Note: the PDK is modified. The flow below ran on ASAP7 with modified .lib files, in which the cells' delays, pin capacitances and power were randomly rescaled. The results are therefore not those of the original ASAP7. The other PDK files (.lef, .gds, wire RC) are unchanged.

==> config.mk <==
export PLATFORM = asap7
export DESIGN_NAME = fetch_ctrl
export DESIGN_NICKNAME = d
export VERILOG_FILES = /design/src/rtl/fetch_ctrl.sv
export SDC_FILE = /design/constraint.sdc
export NUM_CORES = 1
export LEC_CHECK = 0
export ABC_CLOCK_PERIOD_IN_PS = 243
export BUFFER_PORTS_ARGS = -buffer_cell BUFx3_ASAP7_75t_R
export CORE_AREA = 1 1 12.9 13.1
export CORNER = TC
export DETAILED_ROUTE_END_ITERATION = 6
export DIE_AREA = 0 0 13.9 14.1
export PLACE_DENSITY = 0.91
export SLEW_MARGIN = 30
export SYNTH_ARGS = -nofsm -noshare
export SYNTH_HDL_FRONTEND = slang
export SYNTH_SLANG_ARGS = --single-unit
export TC_NLDM_LIB_FILES = /design/modified/asap7sc7p5t_AO_RVT_TT_nldm_211120.lib /design/modified/asap7sc7p5t_INVBUF_RVT_TT_nldm_220122.lib /design/modified/asap7sc7p5t_OA_RVT_TT_nldm_211120.lib /design/modified/asap7sc7p5t_SIMPLE_RVT_TT_nldm_211120.lib /design/modified/asap7sc7p5t_SEQ_RVT_TT_nldm_220123.lib
==> constraint.sdc <==
# times in ps, capacitances in fF
create_clock -name clk_i -period 243 [get_ports clk_i]
set_input_delay 12.15 -clock clk_i [delete_from_list [all_inputs] [get_ports clk_i]]
set_output_delay 12.15 -clock clk_i [all_outputs]
set_load 3 [all_outputs]
==> src/rtl/fetch_ctrl.sv <==
`default_nettype none
// ============================================================================
// Module   : fetch_ctrl
// Brief    : Next-PC selection and IF/ID pipeline register with stall and
//            branch/jump redirect. Optional perf counters under FETCH_PERF_EN.
// Revision : 1.0 - initial release
// ============================================================================
module fetch_ctrl #(
    parameter logic [31:0] RESET_VEC = 32'h0000_0000,
    parameter logic [31:0] NOP_INSTR = 32'h0000_0000,
    parameter int          CNT_W     = 32
) (
    input  logic        clk_i,
    input  logic        rst_i,
    input  logic        start_i,
    input  logic [31:0] pc_i,
    input  logic [31:0] instr_i,
    input  logic        hd_i,
    input  logic        branch_i,
    input  logic [31:0] branch_addr_i,
    input  logic        jump_i,
    input  logic [31:0] jump_addr_i,
    output logic [31:0] pc_next_o,
    output logic [31:0] instr_o,
    output logic [31:0] pc4_o,
    output logic        valid_o,
    output logic        flush_o
`ifdef FETCH_PERF_EN
    ,
    output logic [CNT_W-1:0] fetch_cnt_o,
    output logic [CNT_W-1:0] stall_cnt_o,
    output logic [CNT_W-1:0] flush_cnt_o
`endif
);

    typedef enum logic [0:0] {
        IDLE = 1'b0,
        RUN  = 1'b1
    } state_t;

    localparam logic [31:0] c_ALIGN_MASK = 32'hFFFF_FFFC;

    state_t      r_state;
    state_t      w_state_next;
    logic [31:0] w_pc4;
    logic [31:0] w_pc_next_raw;
    logic        w_flush;
    logic        w_load;
    logic        w_stall;
    logic [31:0] r_instr;
    logic [31:0] r_pc4;
    logic        r_valid;

    assign w_pc4 = pc_i + 32'd4;

    always_comb begin
        w_state_next  = r_state;
        w_pc_next_raw = RESET_VEC;
        w_flush       = 1'b0;
        w_load        = 1'b0;
        w_stall       = 1'b0;
        case (r_state)
            IDLE: begin
                if (start_i) w_state_next = RUN;
            end
            RUN: begin
                // Stall outranks redirect: the branch is re-presented once hd_i drops.
                if (hd_i) begin
                    w_pc_next_raw = pc_i;
                    w_stall       = 1'b1;
                end else if (jump_i) begin
                    w_pc_next_raw = jump_addr_i;
                    w_flush       = 1'b1;
                end else if (branch_i) begin
                    w_pc_next_raw = branch_addr_i;
                    w_flush       = 1'b1;
                end else begin
                    w_pc_next_raw = w_pc4;
                    w_load        = 1'b1;
                end
            end
            default: w_state_next = IDLE;
        endcase
    end

    always_ff @(posedge clk_i or posedge rst_i) begin
        if (rst_i) r_state <= IDLE;
        else       r_state <= w_state_next;
    end

    always_ff @(posedge clk_i or posedge rst_i) begin
        if (rst_i) begin
            r_instr <= NOP_INSTR;
            r_pc4   <= 32'd0;
            r_valid <= 1'b0;
        end else if (r_state == IDLE) begin
            r_instr <= NOP_INSTR;
            r_valid <= 1'b0;
        end else if (w_flush) begin
            r_instr <= NOP_INSTR;
            r_pc4   <= w_pc4;
            r_valid <= 1'b0;
        end else if (w_load) begin
            r_instr <= instr_i;
            r_pc4   <= w_pc4;
            r_valid <= 1'b1;
        end
    end

    assign pc_next_o = w_pc_next_raw & c_ALIGN_MASK;
    assign instr_o   = r_instr;
    assign pc4_o     = r_pc4;
    assign valid_o   = r_valid;
    assign flush_o   = w_flush;

`ifdef FETCH_PERF_EN
    logic [CNT_W-1:0] r_fetch_cnt;
    logic [CNT_W-1:0] r_stall_cnt;
    logic [CNT_W-1:0] r_flush_cnt;

    always_ff @(posedge clk_i or posedge rst_i) begin
        if (rst_i) begin
            r_fetch_cnt <= '0;
            r_stall_cnt <= '0;
            r_flush_cnt <= '0;
        end else begin
            if (w_load)  r_fetch_cnt <= r_fetch_cnt + 1'b1;
            if (w_stall) r_stall_cnt <= r_stall_cnt + 1'b1;
            if (w_flush) r_flush_cnt <= r_flush_cnt + 1'b1;
        end
    end

    assign fetch_cnt_o = r_fetch_cnt;
    assign stall_cnt_o = r_stall_cnt;
    assign flush_cnt_o = r_flush_cnt;
`endif

endmodule
`default_nettype wire

==> asap7_excerpts/config.mk <==
# Some lines of asap7/config.mk
# A value set with ?= is a default, which the design's own settings replace.
export DONT_USE_CELLS          = *x1p*_ASAP7* *xp*_ASAP7*
export DONT_USE_CELLS          += SDF* ICG*
export MIN_ROUTING_LAYER       ?= M2
export MIN_CLK_ROUTING_LAYER   ?= M4
export MAX_ROUTING_LAYER       ?= M7
==> asap7_excerpts/tech.lef <==
# Some lines of asap7/lef/asap7_tech_1x_201209.lef
LAYER M2
  TYPE ROUTING ;
  DIRECTION HORIZONTAL ;
  WIDTH 0.018 ;
  PITCH 0.045 0.036 ;
END M2
LAYER M3
  TYPE ROUTING ;
  DIRECTION VERTICAL ;
  PITCH 0.036 ;
  WIDTH 0.018 ;
END M3
LAYER M4
  TYPE ROUTING ;
  DIRECTION HORIZONTAL ;
  PITCH 0.048 ;
  WIDTH 0.024 ;
END M4
LAYER M5
  TYPE ROUTING ;
  DIRECTION VERTICAL ;
  PITCH 0.048 ;
  WIDTH 0.024 ;
END M5
LAYER M6
  TYPE ROUTING ;
  DIRECTION HORIZONTAL ;
  PITCH 0.064 ;
  WIDTH 0.032 ;
END M6
LAYER M7
  TYPE ROUTING ;
  DIRECTION VERTICAL ;
  PITCH 0.064 ;
  WIDTH 0.032 ;
  TYPE ROUTING ;
  DIRECTION VERTICAL ;
END M7
# Some lines of asap7/lef/asap7sc7p5t_28_R_1x_220121a.lef
SITE asap7sc7p5t
  CLASS CORE ;
  SIZE 0.054 BY 0.270 ;
END asap7sc7p5t
==> asap7_excerpts/setRC.tcl <==
# Some lines of asap7/setRC.tcl
# kohm/um and fF/um, for estimates until the routed wires are extracted.
set_layer_rc -layer M2 -resistance 4.62311E-02 -capacitance 1.84542E-01
set_layer_rc -layer M3 -resistance 3.63251E-02 -capacitance 1.53955E-01
set_layer_rc -layer M4 -resistance 2.03083E-02 -capacitance 1.89434E-01
set_layer_rc -layer M5 -resistance 1.93005E-02 -capacitance 1.71593E-01
set_layer_rc -layer M6 -resistance 1.18619E-02 -capacitance 1.76146E-01
set_layer_rc -layer M7 -resistance 1.25311E-02 -capacitance 1.47030E-01
set_wire_rc -signal -resistance 3.23151E-02 -capacitance 1.73323E-01
set_wire_rc -clock -resistance 5.13971E-02 -capacitance 1.44549E-01
==> asap7_excerpts/modified/cells.lib <==
/* Modified .lib (not the original ASAP7 values) */
/* An excerpt, not the whole library; the values are the modified ones that the flow read. Cells:
   for some kinds of gate, the type with the most total area after synthesis (run 1). It also covers
   part of the worst setup path after synthesis (run 1). Delay tables are given for some arcs of
   that path, cut to the rows and columns near its slews and loads. Where several tables fit an
   arc's edges, the slowest sets its delay; tables that set no delay on this path are left out. The
   other tables are samples, cut to their first index points. All files have the units and
   conditions of the first. Other cells, attributes and tables are omitted. */
/* /design/modified/asap7sc7p5t_AO_RVT_TT_nldm_211120.lib (modified) */
library (asap7sc7p5t_AO_RVT_TT_nldm_211120) {
  delay_model : table_lookup;
  capacitive_load_unit (1,ff);
  leakage_power_unit : "1pW";
  time_unit : "1ps";
  voltage_unit : "1V";
  input_threshold_pct_fall : 50;
  input_threshold_pct_rise : 50;
  nom_voltage : 0.7;
  output_threshold_pct_fall : 50;
  output_threshold_pct_rise : 50;
  slew_lower_threshold_pct_fall : 10;
  slew_lower_threshold_pct_rise : 10;
  slew_upper_threshold_pct_fall : 90;
  slew_upper_threshold_pct_rise : 90;
  lu_table_template (delay_template_7x7_x1) {
    variable_1 : input_net_transition;
    variable_2 : total_output_net_capacitance;
  }
  power_lut_template (power_template_7x7_x1) {
    variable_1 : input_transition_time;
    variable_2 : total_output_net_capacitance;
  }
  cell (AO21x1_ASAP7_75t_R) {
    area : 0.08748;
    pin (Y) {
      direction : output;
      function : "(A1 * A2) + (B)";
      timing () {
        related_pin : "A2";
        timing_sense : positive_unate;
        timing_type : combinational;
        cell_fall (delay_template_7x7_x1) {
          index_1 ("10, 20");
          index_2 ("0.72, 1.44, 2.88");
          values ( \
            "18.492, 21.2403, 25.905", \
            "21.2381, 23.9789, 28.7268" \
          );
        }
      }
    }
    pin (A1) {
      direction : input;
      capacitance : 0.561585;
    }
    pin (A2) {
      direction : input;
      capacitance : 0.57572;
    }
    pin (B) {
      direction : input;
      capacitance : 0.576444;
    }
  }
  cell (AO22x1_ASAP7_75t_R) {
    area : 0.13122;
    pin (Y) {
      direction : output;
      function : "(A1 * A2) + (B1 * B2)";
      timing () {
        related_pin : "A2";
        timing_sense : positive_unate;
        timing_type : combinational;
        when : "(A1 * !B1 * B2)";
        cell_fall (delay_template_7x7_x1) {
          index_1 ("5, 10");
          index_2 ("1.44, 2.88, 5.76");
          values ( \
            "25.4077, 30.4684, 39.4955", \
            "26.5996, 31.6612, 40.6839" \
          );
        }
      }
    }
    pin (A1) {
      direction : input;
      capacitance : 0.377019;
    }
    pin (A2) {
      direction : input;
      capacitance : 0.412662;
    }
    pin (B1) {
      direction : input;
      capacitance : 0.400901;
    }
    pin (B2) {
      direction : input;
      capacitance : 0.427676;
    }
  }
  cell (AO32x1_ASAP7_75t_R) {
    area : 0.11664;
    leakage_power () {
      value : 77.3162;
    }
    pin (Y) {
      direction : output;
      function : "(A1 * A2 * A3) + (B1 * B2)";
      internal_power () {
        related_pin : "B2";
        when : "(!A1 * !A2 * !A3 * B1)";
        rise_power (power_template_7x7_x1) {
          index_1 ("5, 10, 20");
          index_2 ("0.72, 1.44");
          values ( \
            "0.141772, 0.146913", \
            "0.138288, 0.143371", \
            "0.132944, 0.13674" \
          );
        }
      }
    }
    pin (A1) {
      direction : input;
      capacitance : 0.507423;
    }
    pin (A2) {
      direction : input;
      capacitance : 0.421041;
    }
    pin (A3) {
      direction : input;
      capacitance : 0.46998;
    }
    pin (B1) {
      direction : input;
      capacitance : 0.447482;
    }
    pin (B2) {
      direction : input;
      capacitance : 0.405144;
    }
  }
}
/* /design/modified/asap7sc7p5t_INVBUF_RVT_TT_nldm_220122.lib (modified) */
library (asap7sc7p5t_INVBUF_RVT_TT_nldm_211120) {
  lu_table_template (delay_template_7x7_x1) {
    variable_1 : input_net_transition;
    variable_2 : total_output_net_capacitance;
  }
  cell (BUFx2_ASAP7_75t_R) {
    area : 0.0729;
    leakage_power () {
      value : 92.7697;
    }
    pin (Y) {
      direction : output;
      function : "A";
      timing () {
        related_pin : "A";
        timing_sense : positive_unate;
        timing_type : combinational;
        cell_fall (delay_template_7x7_x1) {
          index_1 ("20, 40");
          index_2 ("2.88, 5.76, 11.52");
          values ( \
            "23.3326, 27.8535, 36.3627", \
            "29.0768, 33.674, 42.1284" \
          );
        }
      }
    }
    pin (A) {
      direction : input;
      capacitance : 0.550307;
    }
  }
  cell (INVx1_ASAP7_75t_R) {
    area : 0.04374;
    leakage_power () {
      value : 45.0197;
    }
    pin (Y) {
      direction : output;
      function : "!A";
      timing () {
        related_pin : "A";
        timing_sense : negative_unate;
        timing_type : combinational;
        cell_rise (delay_template_7x7_x1) {
          index_1 ("5, 10");
          index_2 ("0.72, 1.44, 2.88");
          values ( \
            "6.00922, 8.56189, 13.5507", \
            "7.56844, 10.1058, 15.0622" \
          );
        }
      }
    }
    pin (A) {
      direction : input;
      capacitance : 0.762511;
    }
  }
}
/* /design/modified/asap7sc7p5t_OA_RVT_TT_nldm_211120.lib (modified) */
library (asap7sc7p5t_OA_RVT_TT_nldm_211120) {
  lu_table_template (delay_template_7x7_x1) {
    variable_1 : input_net_transition;
    variable_2 : total_output_net_capacitance;
  }
  power_lut_template (power_template_7x7_x1) {
    variable_1 : input_transition_time;
    variable_2 : total_output_net_capacitance;
  }
  cell (OA211x2_ASAP7_75t_R) {
    area : 0.11664;
    pin (Y) {
      direction : output;
      function : "(A1 * B * C) + (A2 * B * C)";
      timing () {
        related_pin : "B";
        timing_sense : positive_unate;
        timing_type : combinational;
        when : "(A1 * A2 * C)";
        cell_fall (delay_template_7x7_x1) {
          index_1 ("10, 20");
          index_2 ("1.44, 2.88");
          values ( \
            "30.5734, 33.9288", \
            "33.3127, 36.652" \
          );
        }
      }
    }
    pin (A1) {
      direction : input;
      capacitance : 0.536901;
    }
    pin (A2) {
      direction : input;
      capacitance : 0.568599;
    }
    pin (B) {
      direction : input;
      capacitance : 0.433193;
    }
    pin (C) {
      direction : input;
      capacitance : 0.444899;
    }
  }
  cell (OA21x2_ASAP7_75t_R) {
    area : 0.10206;
    leakage_power () {
      value : 140.479;
    }
    pin (Y) {
      direction : output;
      function : "(A1 * B) + (A2 * B)";
      internal_power () {
        related_pin : "B";
        when : "(!A1 * A2)";
        rise_power (power_template_7x7_x1) {
          index_1 ("5, 10");
          index_2 ("1.44, 2.88");
          values ( \
            "0.259164, 0.271688", \
            "0.253639, 0.265786" \
          );
        }
      }
    }
    pin (A1) {
      direction : input;
      capacitance : 0.610152;
    }
    pin (A2) {
      direction : input;
      capacitance : 0.64338;
    }
    pin (B) {
      direction : input;
      capacitance : 0.629919;
    }
  }
}
/* /design/modified/asap7sc7p5t_SIMPLE_RVT_TT_nldm_211120.lib (modified) */
library (asap7sc7p5t_SIMPLE_RVT_TT_nldm_211120) {
  lu_table_template (delay_template_7x7_x1) {
    variable_1 : input_net_transition;
    variable_2 : total_output_net_capacitance;
  }
  cell (AND2x2_ASAP7_75t_R) {
    area : 0.08748;
    leakage_power () {
      value : 172.254;
    }
    pin (Y) {
      direction : output;
      function : "(A * B)";
      timing () {
        related_pin : "A";
        timing_sense : positive_unate;
        timing_type : combinational;
        cell_rise (delay_template_7x7_x1) {
          index_1 ("5, 10, 20");
          index_2 ("1.44, 2.88, 5.76");
          values ( \
            "12.1654, 14.4087, 18.3062", \
            "12.9237, 15.1602, 19.0727", \
            "14.369, 16.6017, 20.5042" \
          );
        }
      }
    }
    pin (A) {
      direction : input;
      capacitance : 0.512326;
    }
    pin (B) {
      direction : input;
      capacitance : 0.557901;
    }
  }
  cell (NAND2x1_ASAP7_75t_R) {
    area : 0.08748;
    leakage_power () {
      value : 52.0042;
    }
    pin (Y) {
      direction : output;
      function : "(!A) + (!B)";
      timing () {
        related_pin : "A";
        timing_sense : negative_unate;
        timing_type : combinational;
        cell_rise (delay_template_7x7_x1) {
          index_1 ("5, 10");
          index_2 ("0.72, 1.44, 2.88");
          values ( \
            "7.1602, 9.2055, 13.1947", \
            "8.34382, 10.4563, 14.4322" \
          );
        }
      }
    }
    pin (A) {
      direction : input;
      capacitance : 0.970379;
    }
    pin (B) {
      direction : input;
      capacitance : 0.970524;
    }
  }
  cell (NOR2x1_ASAP7_75t_R) {
    area : 0.08748;
    leakage_power () {
      value : 49.2377;
    }
    pin (Y) {
      direction : output;
      function : "(!A * !B)";
      timing () {
        related_pin : "A";
        timing_sense : negative_unate;
        timing_type : combinational;
        cell_fall (delay_template_7x7_x1) {
          index_1 ("20, 40");
          index_2 ("1.44, 2.88");
          values ( \
            "16.5911, 21.5102", \
            "22.2098, 28.3457" \
          );
        }
      }
    }
    pin (A) {
      direction : input;
      capacitance : 1.26171;
    }
    pin (B) {
      direction : input;
      capacitance : 1.28165;
    }
  }
  cell (OR3x1_ASAP7_75t_R) {
    area : 0.08748;
    leakage_power () {
      value : 110.641;
    }
    pin (Y) {
      direction : output;
      function : "(A) + (B) + (C)";
      timing () {
        related_pin : "A";
        timing_sense : positive_unate;
        timing_type : combinational;
        cell_rise (delay_template_7x7_x1) {
          index_1 ("5, 10, 20");
          index_2 ("0.72, 1.44, 2.88");
          values ( \
            "10.2446, 12.601, 17.0791", \
            "11.5349, 13.8869, 18.372", \
            "13.7487, 16.1063, 20.5964" \
          );
        }
      }
    }
    pin (A) {
      direction : input;
      capacitance : 0.763047;
    }
    pin (B) {
      direction : input;
      capacitance : 0.71345;
    }
    pin (C) {
      direction : input;
      capacitance : 0.713819;
    }
  }
  cell (TIEHIx1_ASAP7_75t_R) {
    area : 0.04374;
    leakage_power () {
      value : 0.508563;
    }
    pin (H) {
      direction : output;
      function : "1";
    }
  }
  cell (XOR2x2_ASAP7_75t_R) {
    area : 0.16038;
    leakage_power () {
      value : 205.794;
    }
    pin (Y) {
      direction : output;
      function : "(A * !B) + (!A * B)";
      timing () {
        related_pin : "A";
        timing_sense : positive_unate;
        timing_type : combinational;
        when : "!B";
        cell_rise (delay_template_7x7_x1) {
          index_1 ("5, 10");
          index_2 ("1.44, 2.88, 5.76");
          values ( \
            "14.1104, 16.5034, 20.6047", \
            "14.8493, 17.2407, 21.3419" \
          );
        }
      }
    }
    pin (A) {
      direction : input;
      capacitance : 0.865587;
    }
    pin (B) {
      direction : input;
      capacitance : 0.913709;
    }
  }
}
/* /design/modified/asap7sc7p5t_SEQ_RVT_TT_nldm_220123.lib (modified) */
library (asap7sc7p5t_SEQ_RVT_TT_nldm_220123) {
  lu_table_template (delay_template_7x7) {
    variable_1 : input_net_transition;
    variable_2 : total_output_net_capacitance;
  }
  power_lut_template (passive_power_template_7x1) {
    variable_1 : input_transition_time;
  }
  cell (DFFASRHQNx1_ASAP7_75t_R) {
    area : 0.37908;
    leakage_power () {
      value : 167.362;
    }
    pin (QN) {
      direction : output;
      function : "IQN";
      timing () {
        related_pin : "CLK";
        timing_sense : non_unate;
        timing_type : rising_edge;
        cell_rise (delay_template_7x7) {
          index_1 ("5, 10");
          index_2 ("2.88, 5.76");
          values ( \
            "44.2011, 53.7939", \
            "45.3767, 54.9701" \
          );
        }
      }
    }
    pin (CLK) {
      direction : input;
      capacitance : 0.634172;
      internal_power () {
        when : "(!D * !RESETN * !SETN * !QN)";
        rise_power (passive_power_template_7x1) {
          index_1 ("5, 10");
          values ( \
            "0.352458, 0.348623" \
          );
        }
      }
    }
    pin (D) {
      direction : input;
      capacitance : 0.7695;
    }
    pin (RESETN) {
      direction : input;
      capacitance : 1.01351;
    }
    pin (SETN) {
      direction : input;
      capacitance : 1.47885;
    }
    ff (IQN,IQNN) {
      clear : "!SETN";
      clocked_on : "CLK";
      next_state : "!D";
      preset : "!RESETN";
    }
  }
}
# results with the modified .lib
* After elaboration in Yosys (flattened, before gate mapping)
Index checks and enable logic that the tools add are counted.
** Operators by class
- $add $sub $neg :: 1
- $mul :: 0
- Div/mod/pow operators :: 0
- Order comparisons :: 0
- Equal/unequal tests :: 1
- Shift-type cells :: 0
- Mux-type cells :: 22
- Bitwise operators :: 0
- Reductions and logical operators :: 2
** Operators by type and width (number)
- $mux 32 :: 9
- $add 32x3->32 const B :: 1
- $mux 1 :: 13
- $ne 3x2->1 const B :: 1
- $reduce_and 2->1 :: 1
- $reduce_bool 2->1 :: 1
** Word-level totals
- Bits in registers :: 66
- Bits in latches :: 0
- Bits in writable memories :: 0
- Memory bits (read-only) :: 0
- Input port bits :: 134
- Output and inout bits :: 98
- Logic and storage cells :: 30
- Memories :: 0

* Depth between registers and ports, before layout
Gate-level depths: netlist (run 1).
- Depth in word-level cells :: 7
- Gate-level depth with buffers :: 7
- Depth with buffers taken out :: 5

* Worst setup path after synthesis (run 1)
Ideal clock, no wire load.
- Kind :: register to output
- Start point :: register r_state
- End point :: output pc_next_o[27]
- Arrival :: 176.4 ps
- Required time :: 230.8 ps
- Path slack :: 54.4 ps
- Stages on the path, launching flop included :: 6
- Buffers on the path :: 1
- Path through :: DFFASRHQNx1 NOR2x1 BUFx2 OA211x2 AO21x1 AO22x1
** On the way
- Longest elaborated chain between the ends :: 1
** Ends and longest elaborated chain
- from (decl) :: line 43 : state_t r_state;
- from (signal assigned) :: line 88 : else r_state <= w_state_next;
- $mux 32 :: line 62 : case (r_state)
- to (decl) :: line 23 : output logic [31:0] pc_next_o,
No other way between the ends.

* Worst setup path after layout (run 1)
Ends and elaborated chain as after synthesis.

* Cells and area after synthesis (run 1), for the excerpt's cell types
** Instances and area
- DFFASRHQNx1 :: number 66, area 25.019 µm²
- AO32x1 :: number 46, area 5.365 µm²
- OA21x2 :: number 43, area 4.389 µm²
- INVx1 :: number 81, area 3.543 µm²
- AO21x1 :: number 34, area 2.974 µm²
- NAND2x1 :: number 34, area 2.974 µm²
- BUFx2 :: number 36, area 2.624 µm²
- XOR2x2 :: number 15, area 2.406 µm²
- OA211x2 :: number 20, area 2.333 µm²
- AND2x2 :: number 16, area 1.400 µm²
- OR3x1 :: number 14, area 1.225 µm²
- NOR2x1 :: number 11, area 0.962 µm²
- AO22x1 :: number 3, area 0.394 µm²
- TIEHIx1 :: number 1, area 0.044 µm²
- types not in the excerpt (30) :: number 104, area 13.384 µm²
- all cells :: number 524, area 69.036 µm²

* Cell delays on the worst setup path before layout (run 1)
Ideal clock, no wire load.
** Launch
- Kind :: register to output
- Clock arrival at the launching flip-flop :: 0.0 ps
** Arc by arc
- DFFASRHQNx1 :: timing arc CLK->QN, transitions rise->rise, slew at the input 0.0 ps, fanout 5, load capacitance 4.14 fF, cell delay 47.2 ps
- NOR2x1 :: timing arc A->Y, transitions rise->fall, slew at the input 33.9 ps, fanout 3, load capacitance 1.65 fF, cell delay 21.3 ps
- BUFx2 :: timing arc A->Y, transitions fall->fall, slew at the input 22.2 ps, fanout 10, load capacitance 4.77 fF, cell delay 27.0 ps
- OA211x2 :: timing arc B->Y, transitions fall->fall, slew at the input 17.9 ps, fanout 2, load capacitance 1.00 fF, cell delay 31.7 ps
- AO21x1 :: timing arc A2->Y, transitions fall->fall, slew at the input 11.7 ps, fanout 1, load capacitance 0.41 fF, cell delay 17.8 ps
- AO22x1 :: timing arc A2->Y, transitions fall->fall, slew at the input 7.3 ps, fanout 1, load capacitance 3.00 fF, cell delay 31.4 ps
** End of the path
- Arrival :: 176.4 ps
- Required time :: 230.9 ps
- Path slack :: 54.4 ps

# results with the modified .lib
==> out/metrics.yaml, run 1 <==
logic_synthesis:
  synth_top_cells_by_area: "DFFASRHQNx1_ASAP7_75t_R (36%), AO32x1_ASAP7_75t_R (7.8%), OA21x2_ASAP7_75t_R (6.4%), INVx1_ASAP7_75t_R (5.1%), AO21x1_ASAP7_75t_R (4.3%)"
  distinct_cell_type_count_of_the_synthesized_netlist: 44
  synth.most_common_cell: "INVx1_ASAP7_75t_R"
  synth-seq-cells: 66
  synthesis.yosys.warnings: 1
  synth_async_sr_flop_share: 1.000
  synthesis.instances: 524
  synthFlopType: "DFFASRHQNx1_ASAP7_75t_R"
  syn_area_per_cell_um2: 0.1317
  synthDominantCellAreaShare: 0.3624
  simple_gate_share_of_the_synthesized_area: 0.1812
  synth-compound-area-share: 0.2917
  synthTopCellsByCount: "INVx1_ASAP7_75t_R (81), DFFASRHQNx1_ASAP7_75t_R (66), AO32x1_ASAP7_75t_R (46)"
  largest_family_of_logic_cells_by_synthesized_area: "compound AO/OA/AOI/OAI gates"
  synth_top_cell_by_area: "DFFASRHQNx1_ASAP7_75t_R"
  post_synth_fa_ha_maj_area_fraction: 0
  synth.yosys.seq_area_share: 0.3624
  synthXorXnorAreaFrac: 0.05597
  synthesis.area_um2: 69.04
run_status:
  status: "finished, violations left"
  violations_in_the_final_reports: "setup timing"
floorplanning:
  die_x_um: 13.90
  floorplan.initialDensity: 0.4914
  die_h_um: 14.10
  rows: 44
  core-area_um2: 140.5
  die_area_um2: 196.0
  top_level_ports: 232
worst_setup_path:
  timing.critical_path.to_type: "output port"
  crit_family: "compound AO/OA/AOI/OAI gates"
  worstPathBufferInverterCount: 2
  worst-endpoint-required_ps: 231
  timing.critical_path.arrival_ps: 242
  crit_path_max_fanout: 6
  crit_slowest_cell: "DFFASRHQNx1_ASAP7_75t_R"
  worstSetupStartpointType: "flip-flop"
  setup.worst_path.class: "reg -> out"
  crit_path_max_incr_delay_ps: 51
  worstPathCellList: "NOR2x2 > BUFx6f > OA211x2 > AO21x1 > AO22x1 > BUFx3"
power_and_ir_drop:
  power_per_cell_area_nw_per_um2: 11740
  irDropWorstVdd_mv: 4.445
  power_report.internal_total_mw: 0.8635
  p_leak_nw: 59.10
  p_comb_frac: 0.383
  power.switching_fraction: 0.2868
  share_clk_of_total_power: 0.316
  power_mw: 1.211
  share_of_power_burned_in_registers: 0.301
  p_switching_mw: 0.3472
layout:
  design.final.nets: 1037
  drive_gt1_frac: 0.5474
  area_growth_syn_to_layout_pct: 49.34
  insertedDiodeCount: 0
  final_cell_count_no_fill: 996
route:
  drt_pre_antenna_iters: 4
  vias_per_cell: 7.145
  wl_per_cell_um: 2.240
  initialDrtViolationCount: 213
  antenna_violating_nets_left: 0
  via_count: 7116
  routed_wl_um: 2231
  route.detailed.drc: 0
global_routing:
  grt_first_pass_wirelength_um: 3393
  pin_count_of_the_biggest_net_entering_global_routing: 67
  globalRouteTotalUtil: 0.1380
  grt-ovfl-total: 0
  via_count_of_the_first_global_routing_pass: 6500
place:
  place.gp.congestion: 0.5778
  dp.final_hpwl_um: 1486
  port_buffers: 225
  post-place-cells: 873
sta:
  slew_headroom: 0.4909
  fmax_ghz: 3.940
  layout_min_cycle_time_ps: 253.8
  slew_viol_final: 0
  setup-violations-final: 23
  max_slew.worst_pin.slew_ps: 162.9
  fin_ws_ps: -10.80
  period_utilization_post_route: 1.044
  clock-skew-final_ps: 3.210
  finalHoldViolCount: 0
  setup_repair_after_global_routing_missed_its_margin: "yes"
cts:
  cts.sink_count: 66
  clkLatencyLatePin_ps: 55
  cts_inserted_buffers: 9
  path_clk_slew_ps: 23
  h_tree_levels: 3
  cts_tree: "done"
  ctsRootBufferMaster: "BUFx4_ASAP7_75t_R"
  clock_tree.buffer_depth: 2
flow_run:
  maxCapViolations: 0
min_path:
  worstHoldPathType: "in -> async"
## worst register-to-register path, stage by stage (launching register included)
cell and delay, ps:
DFFASRHQNx1_ASAP7_75t_R 52, BUFx3_ASAP7_75t_R 25, OR2x2_ASAP7_75t_R 29, NOR2x2_ASAP7_75t_R 21, BUFx6f_ASAP7_75t_R 27, AO32x1_ASAP7_75t_R 37
## kinds of logic (layout without fill, tap and decap cells)
group                     count (synthesis)  after routing
buffers and inverters                   126            444
other                                     2             68
and+or+nand+nor                         128            128
AOI/OAI and AO/OA                       178            178
DFF                                      66             66
xor gates and xnor gates                 24             24
## registers in the layout (all words and copies together), names as in the netlist
name     cells
pc4_o       32
valid_o      1
instr_o     32
r_state      1
## area by class of cell
cell class / instances / area (µm²)
multi-input combinational: 330 / 36.71
tap: 88 / 2.566
tie: 68 / 2.974
sequential: 66 / 25.02
inverter: 82 / 3.645
fill: 657 / 37.40
clock buffer: 13 / 1.968
timing repair buffer: 346 / 29.96
clock inverter: 3 / 0.2479
## routing by layer
metal / global-route usage / routed length (µm)
M3: 0.2753 / 1052
M6: 0 / 0
M5: 0.04479 / 112
M4: 0.07001 / 372
M2: 0.2862 / 694
M7: 0 / 0
## power groups by stage
stage	Sequential, mW	Clock [mW]	Combinational (mW)
2_1_floorplan	0.372	0	0.248
3_3_place_gp	0.373	0	0.410
3_5_place_dp	0.373	0	0.412
4_1_cts	0.364	0.384	0.451
5_1_grt	0.365	0.395	0.478
6_report	0.364	0.382	0.464
## final timing paths
path,cells past startpoint,to,slack (ps),from
setup reg to reg,5,instr_o[21]$_DFFE_PP0P_,40,r_state$_DFF_PP0_
hold / removal,4,instr_o[30]$_DFFE_PP0P_,0.9,rst_i
min in group clk_i,4,pc4_o[29]$_DFFE_PP0P_,3,pc_i[29]
setup / recovery,6,pc_next_o[27],-11,r_state$_DFF_PP0_
hold reg to reg,1,pc4_o[27]$_DFFE_PP0P_,44,pc4_o[27]$_DFFE_PP0P_
max in group asynchronous,4,pc4_o[25]$_DFFE_PP0P_,191,rst_i
## placed cells by master (no fill, tap or decap), types with 16 or more instances in the layout
master	count
BUFx3_ASAP7_75t_R	232
BUFx2_ASAP7_75t_R	98
INVx1_ASAP7_75t_R	79
DFFASRHQNx1_ASAP7_75t_R	66
TIEHIx1_ASAP7_75t_R	66
AO32x1_ASAP7_75t_R	46
OA21x2_ASAP7_75t_R	43
AO21x1_ASAP7_75t_R	34
NAND2x1_ASAP7_75t_R	34
OA211x2_ASAP7_75t_R	20
BUFx6f_ASAP7_75t_R	16
## through the flow
| step | hold WS (ps) | utilization | TNS (ps) | cell area, µm² | setup slack (ps) |
|---|---|---|---|---|---|
| after global routing | 0.04451 | 0.7338 | -339.0 | 103.1 | -19.45 |
| final | 0.8656 | 0.7338 | -147.3 | 103.1 | -10.80 |
| after CTS | 0.5174 | 0.7249 | -131.4 | 101.8 | -9.331 |
| after detailed placement | 33.87 | 0.6548 | 0 | 92.00 | 32.07 |
| after floorplan | 20.73 | - | 0 | 71.92 | 17.58 |
| after global placement | 33.72 | 0.6548 | 0 | 92.00 | 31.71 |
## what timing repair did
item                                    in CTS  in global routing
cloned                                       3                  0
setup buffers                                3                  4
hold buffers                                93                  4
endpoints found under the hold margin       77                  5
pin swaps                                    4                  6
endpoints found under the setup margin      22                 25
resized for setup                            7                 14
(Power assumes the default switching activity.)
==> run 2: changes to the inputs <==
- ABC_CLOCK_PERIOD_IN_PS: 243 -> 220
- CORE_AREA: 1 1 12.9 13.1 -> 1 1 13.5 13.7
- DIE_AREA: 0 0 13.9 14.1 -> 0 0 14.5 14.7
- PLACE_DENSITY: 0.91 -> 0.87
- clock period: 243 -> 220 ps (I/O delays scaled with it)
# results with the modified .lib
==> out/metrics.yaml, run 2 (synthesis gave the netlist of run 1 again) <==
run_status:
  status: "finished, violations left"  # unchanged
  violations_in_the_final_reports: "setup timing"  # unchanged
floorplanning:
  rows: 46  # was 44
  die_area_um2: 213.2  # was 196.0 µm²
  core-area_um2: 154.9  # was 140.5 µm²
  floorplan.initialDensity: 0.4456  # was 0.4914
  die_h_um: 14.70  # was 14.10 µm
  die_x_um: 14.50  # was 13.90 µm
  top_level_ports: 232  # unchanged
worst_setup_path:
  crit_path_max_fanout: 5  # was 6
  worst-endpoint-required_ps: 209  # was 231 ps
  timing.critical_path.arrival_ps: 241  # was 242 ps
  worstRegToRegCells: 6  # was 5
  worstSetupStartpointType: "flip-flop"  # unchanged
  timing.critical_path.to_type: "output port"  # unchanged
  setup.worst_path.class: "reg -> out"  # unchanged
cts:
  path_clk_slew_ps: 25  # was 23 ps
  cts.sink_count: 66  # unchanged
  h_tree_levels: 3  # unchanged
  cts_inserted_buffers: 9  # unchanged
  clkLatencyLatePin_ps: 56  # was 55 ps
  ctsRootBufferMaster: "BUFx4_ASAP7_75t_R"  # unchanged
  clock_tree.buffer_depth: 2  # unchanged
  cts_tree: "done"  # unchanged
global_routing:
  globalRouteTotalUtil: 0.1267  # was 0.1380
  via_count_of_the_first_global_routing_pass: 6543  # was 6,500
  grt_first_pass_wirelength_um: 3405  # was 3393 µm
  grt-ovfl-total: 0  # unchanged
  pin_count_of_the_biggest_net_entering_global_routing: 35  # was 67
sta:
  fin_tns_setup_ps: -663.6  # was -147.3 ps
  fin_ws_ps: -31.82  # was -10.80 ps
  slew_headroom: 0.7013  # was 0.4909
  hold-worst-slack_ps: 2.861  # was 0.8656 ps
  fmax_ghz: 3.971
  setup-violations-final: 30  # was 23
  max_slew.worst_pin.slew_ps: 95.59  # was 162.9 ps
  layout_min_cycle_time_ps: 251.8
  clock-skew-final_ps: 4.575  # was 3.210 ps
  finalHoldViolCount: 0  # unchanged
  period_utilization_post_route: 1.145
  slew_viol_final: 0  # unchanged
  setup_repair_after_global_routing_missed_its_margin: "yes"  # unchanged
route:
  m4WireLength_um: 366  # was 372 µm
  route.detailed.drc: 0  # unchanged
  vias_per_cell: 6.979  # was 7.145
  initialDrtViolationCount: 246  # was 213
  routed_wl_um: 2313  # was 2231 µm
  wl_per_cell_um: 2.281  # was 2.240 µm
  wl_m2_um: 723  # was 694 µm
  antenna_violating_nets_left: 0  # unchanged
  drt_pre_antenna_iters: 4  # unchanged
  via_count: 7077  # was 7,116
  detailroute.wirelength.m3_um: 1110  # was 1052 µm
place:
  dp.final_hpwl_um: 1564  # was 1486 µm
  port_buffers: 225  # unchanged
  place.gp.congestion: 0.6127  # was 0.5778
  placed_cell_area_um2: 92.79  # was 92.00 µm²
power_and_ir_drop:
  irDropWorstVdd_mv: 4.249  # was 4.445 mV
  share_of_power_burned_in_registers: 0.323  # was 0.301
  power.switching_fraction: 0.3120  # was 0.2868
  power_per_cell_area_nw_per_um2: 11960  # was 11,740 nW/µm²
  power_report.internal_total_mw: 0.8564  # was 0.8635 mW
  p_comb_frac: 0.417  # was 0.383
  share_clk_of_total_power: 0.259  # was 0.316
  p_switching_mw: 0.3883  # was 0.3472 mW
  p_leak_nw: 59.89  # was 59.10 nW
  power_mw: 1.245  # was 1.211 mW
layout:
  total_area_of_multi_input_combinational_cells_um2: 36.86  # was 36.71 µm²
  insertedDiodeCount: 0  # unchanged
  final_common_cell: "BUFx3_ASAP7_75t_R"  # unchanged
  layout_common_cells: "BUFx3_ASAP7_75t_R (240), BUFx2_ASAP7_75t_R (103), INVx1_ASAP7_75t_R (79), DFFASRHQNx1_ASAP7_75t_R (66), TIEHIx1_ASAP7_75t_R (66)"  # was BUFx3_ASAP7_75t_R (232), BUFx2_ASAP7_75t_R (98), INVx1_ASAP7_75t_R (79), DFFASRHQNx1_ASAP7_75t_R (66), TIEHIx1_ASAP7_75t_R (66)
  n_fill_cell: 759  # was 657
  area_growth_syn_to_layout_pct: 50.71  # was 49.34%
  post-route-util: 0.6716  # was 0.7338
  seq_area_um2: 25.02  # unchanged
  design.final.nets: 1051  # was 1,037
  drive_gt1_frac: 0.5542  # was 0.5474
  post_route_cell_area_um2: 104.0  # was 103.1 µm²
flow_run:
  maxCapViolations: 0  # unchanged
min_path:
  worstHoldPathType: "in -> reg"  # was in -> async
  min_path_cells: 5
## run 2: cell type report
cell class / count / area share
Tie cell: 68 / 0.02859
Multi-Input combinational cell: 330 / 0.3543
Clock inverter: 5 / 0.003784
Tap cell: 92 / 0.02578
Timing Repair Buffer: 360 / 0.3003
Inverter: 82 / 0.03517
Sequential cell: 66 / 0.2405
Clock buffer: 11 / 0.01163
## run 2: routing by layer
| layer | up-vias | part of all wire | global-route usage |
|---|---|---|---|
| M1 | 2578 | - | - |
| M2 | 3724 | 0.31 | 0.2740 |
| M3 | 652 | 0.48 | 0.2570 |
| M4 | 123 | 0.16 | 0.04820 |
| M5 | 0 | 0.049 | 0.03914 |
| M6 | 0 | 0 | 0 |
| M7 | - | 0 | 0 |
## run 2: worst paths after layout
kind,startpoint,end,slack [ps]
worst max-delay path,r_state$_DFF_PP0_,pc_next_o[15],-32
worst min-delay path,pc_i[4],pc4_o[4]$_DFFE_PP0P_,3
worst max register to register,r_state$_DFF_PP0_,pc4_o[24]$_DFFE_PP0P_,8
worst min register to register,pc4_o[27]$_DFFE_PP0P_,pc4_o[27]$_DFFE_PP0P_,43
max in group asynchronous,rst_i,pc4_o[21]$_DFFE_PP0P_,133
min in group asynchronous,rst_i,pc4_o[3]$_DFFE_PP0P_,9
## run 2: power by group through the flow
stage	Combinational (mW)	Clock [mW]	Sequential [mW]
detailed placement	0.459	0	0.412
finish	0.519	0.323	0.402
global placement	0.457	0	0.412
floorplan	0.274	0	0.411
CTS	0.512	0.324	0.402
global route	0.534	0.337	0.403
## run 2: worst max-delay path, stage by stage (launching register included)
cell and delay [ps]:
DFFASRHQNx1_ASAP7_75t_R 50, NOR2x2_ASAP7_75t_R 24, BUFx6f_ASAP7_75t_R 22, OA211x2_ASAP7_75t_R 28, AO21x1_ASAP7_75t_R 19, AO21x2_ASAP7_75t_R 23, BUFx6f_ASAP7_75t_R 16
## run 2: per-stage QoR
step / worst slack [ps] / cells
after floorplan: 32.58 / 590
after detailed placement: 21.69 / 882
after global placement: 21.82 / 882
after global routing: -39.25 / 1014
final: -31.82 / 1014
after CTS: -31.10 / 1007
## run 2: what timing repair did
action,in CTS,in global routing
endpoints found under the hold margin,75,7
resized for setup,19,3
setup endpoints to repair,30,31
pin swaps,2,1
setup buffers,9,0
hold buffers,96,7
cloned,4,0
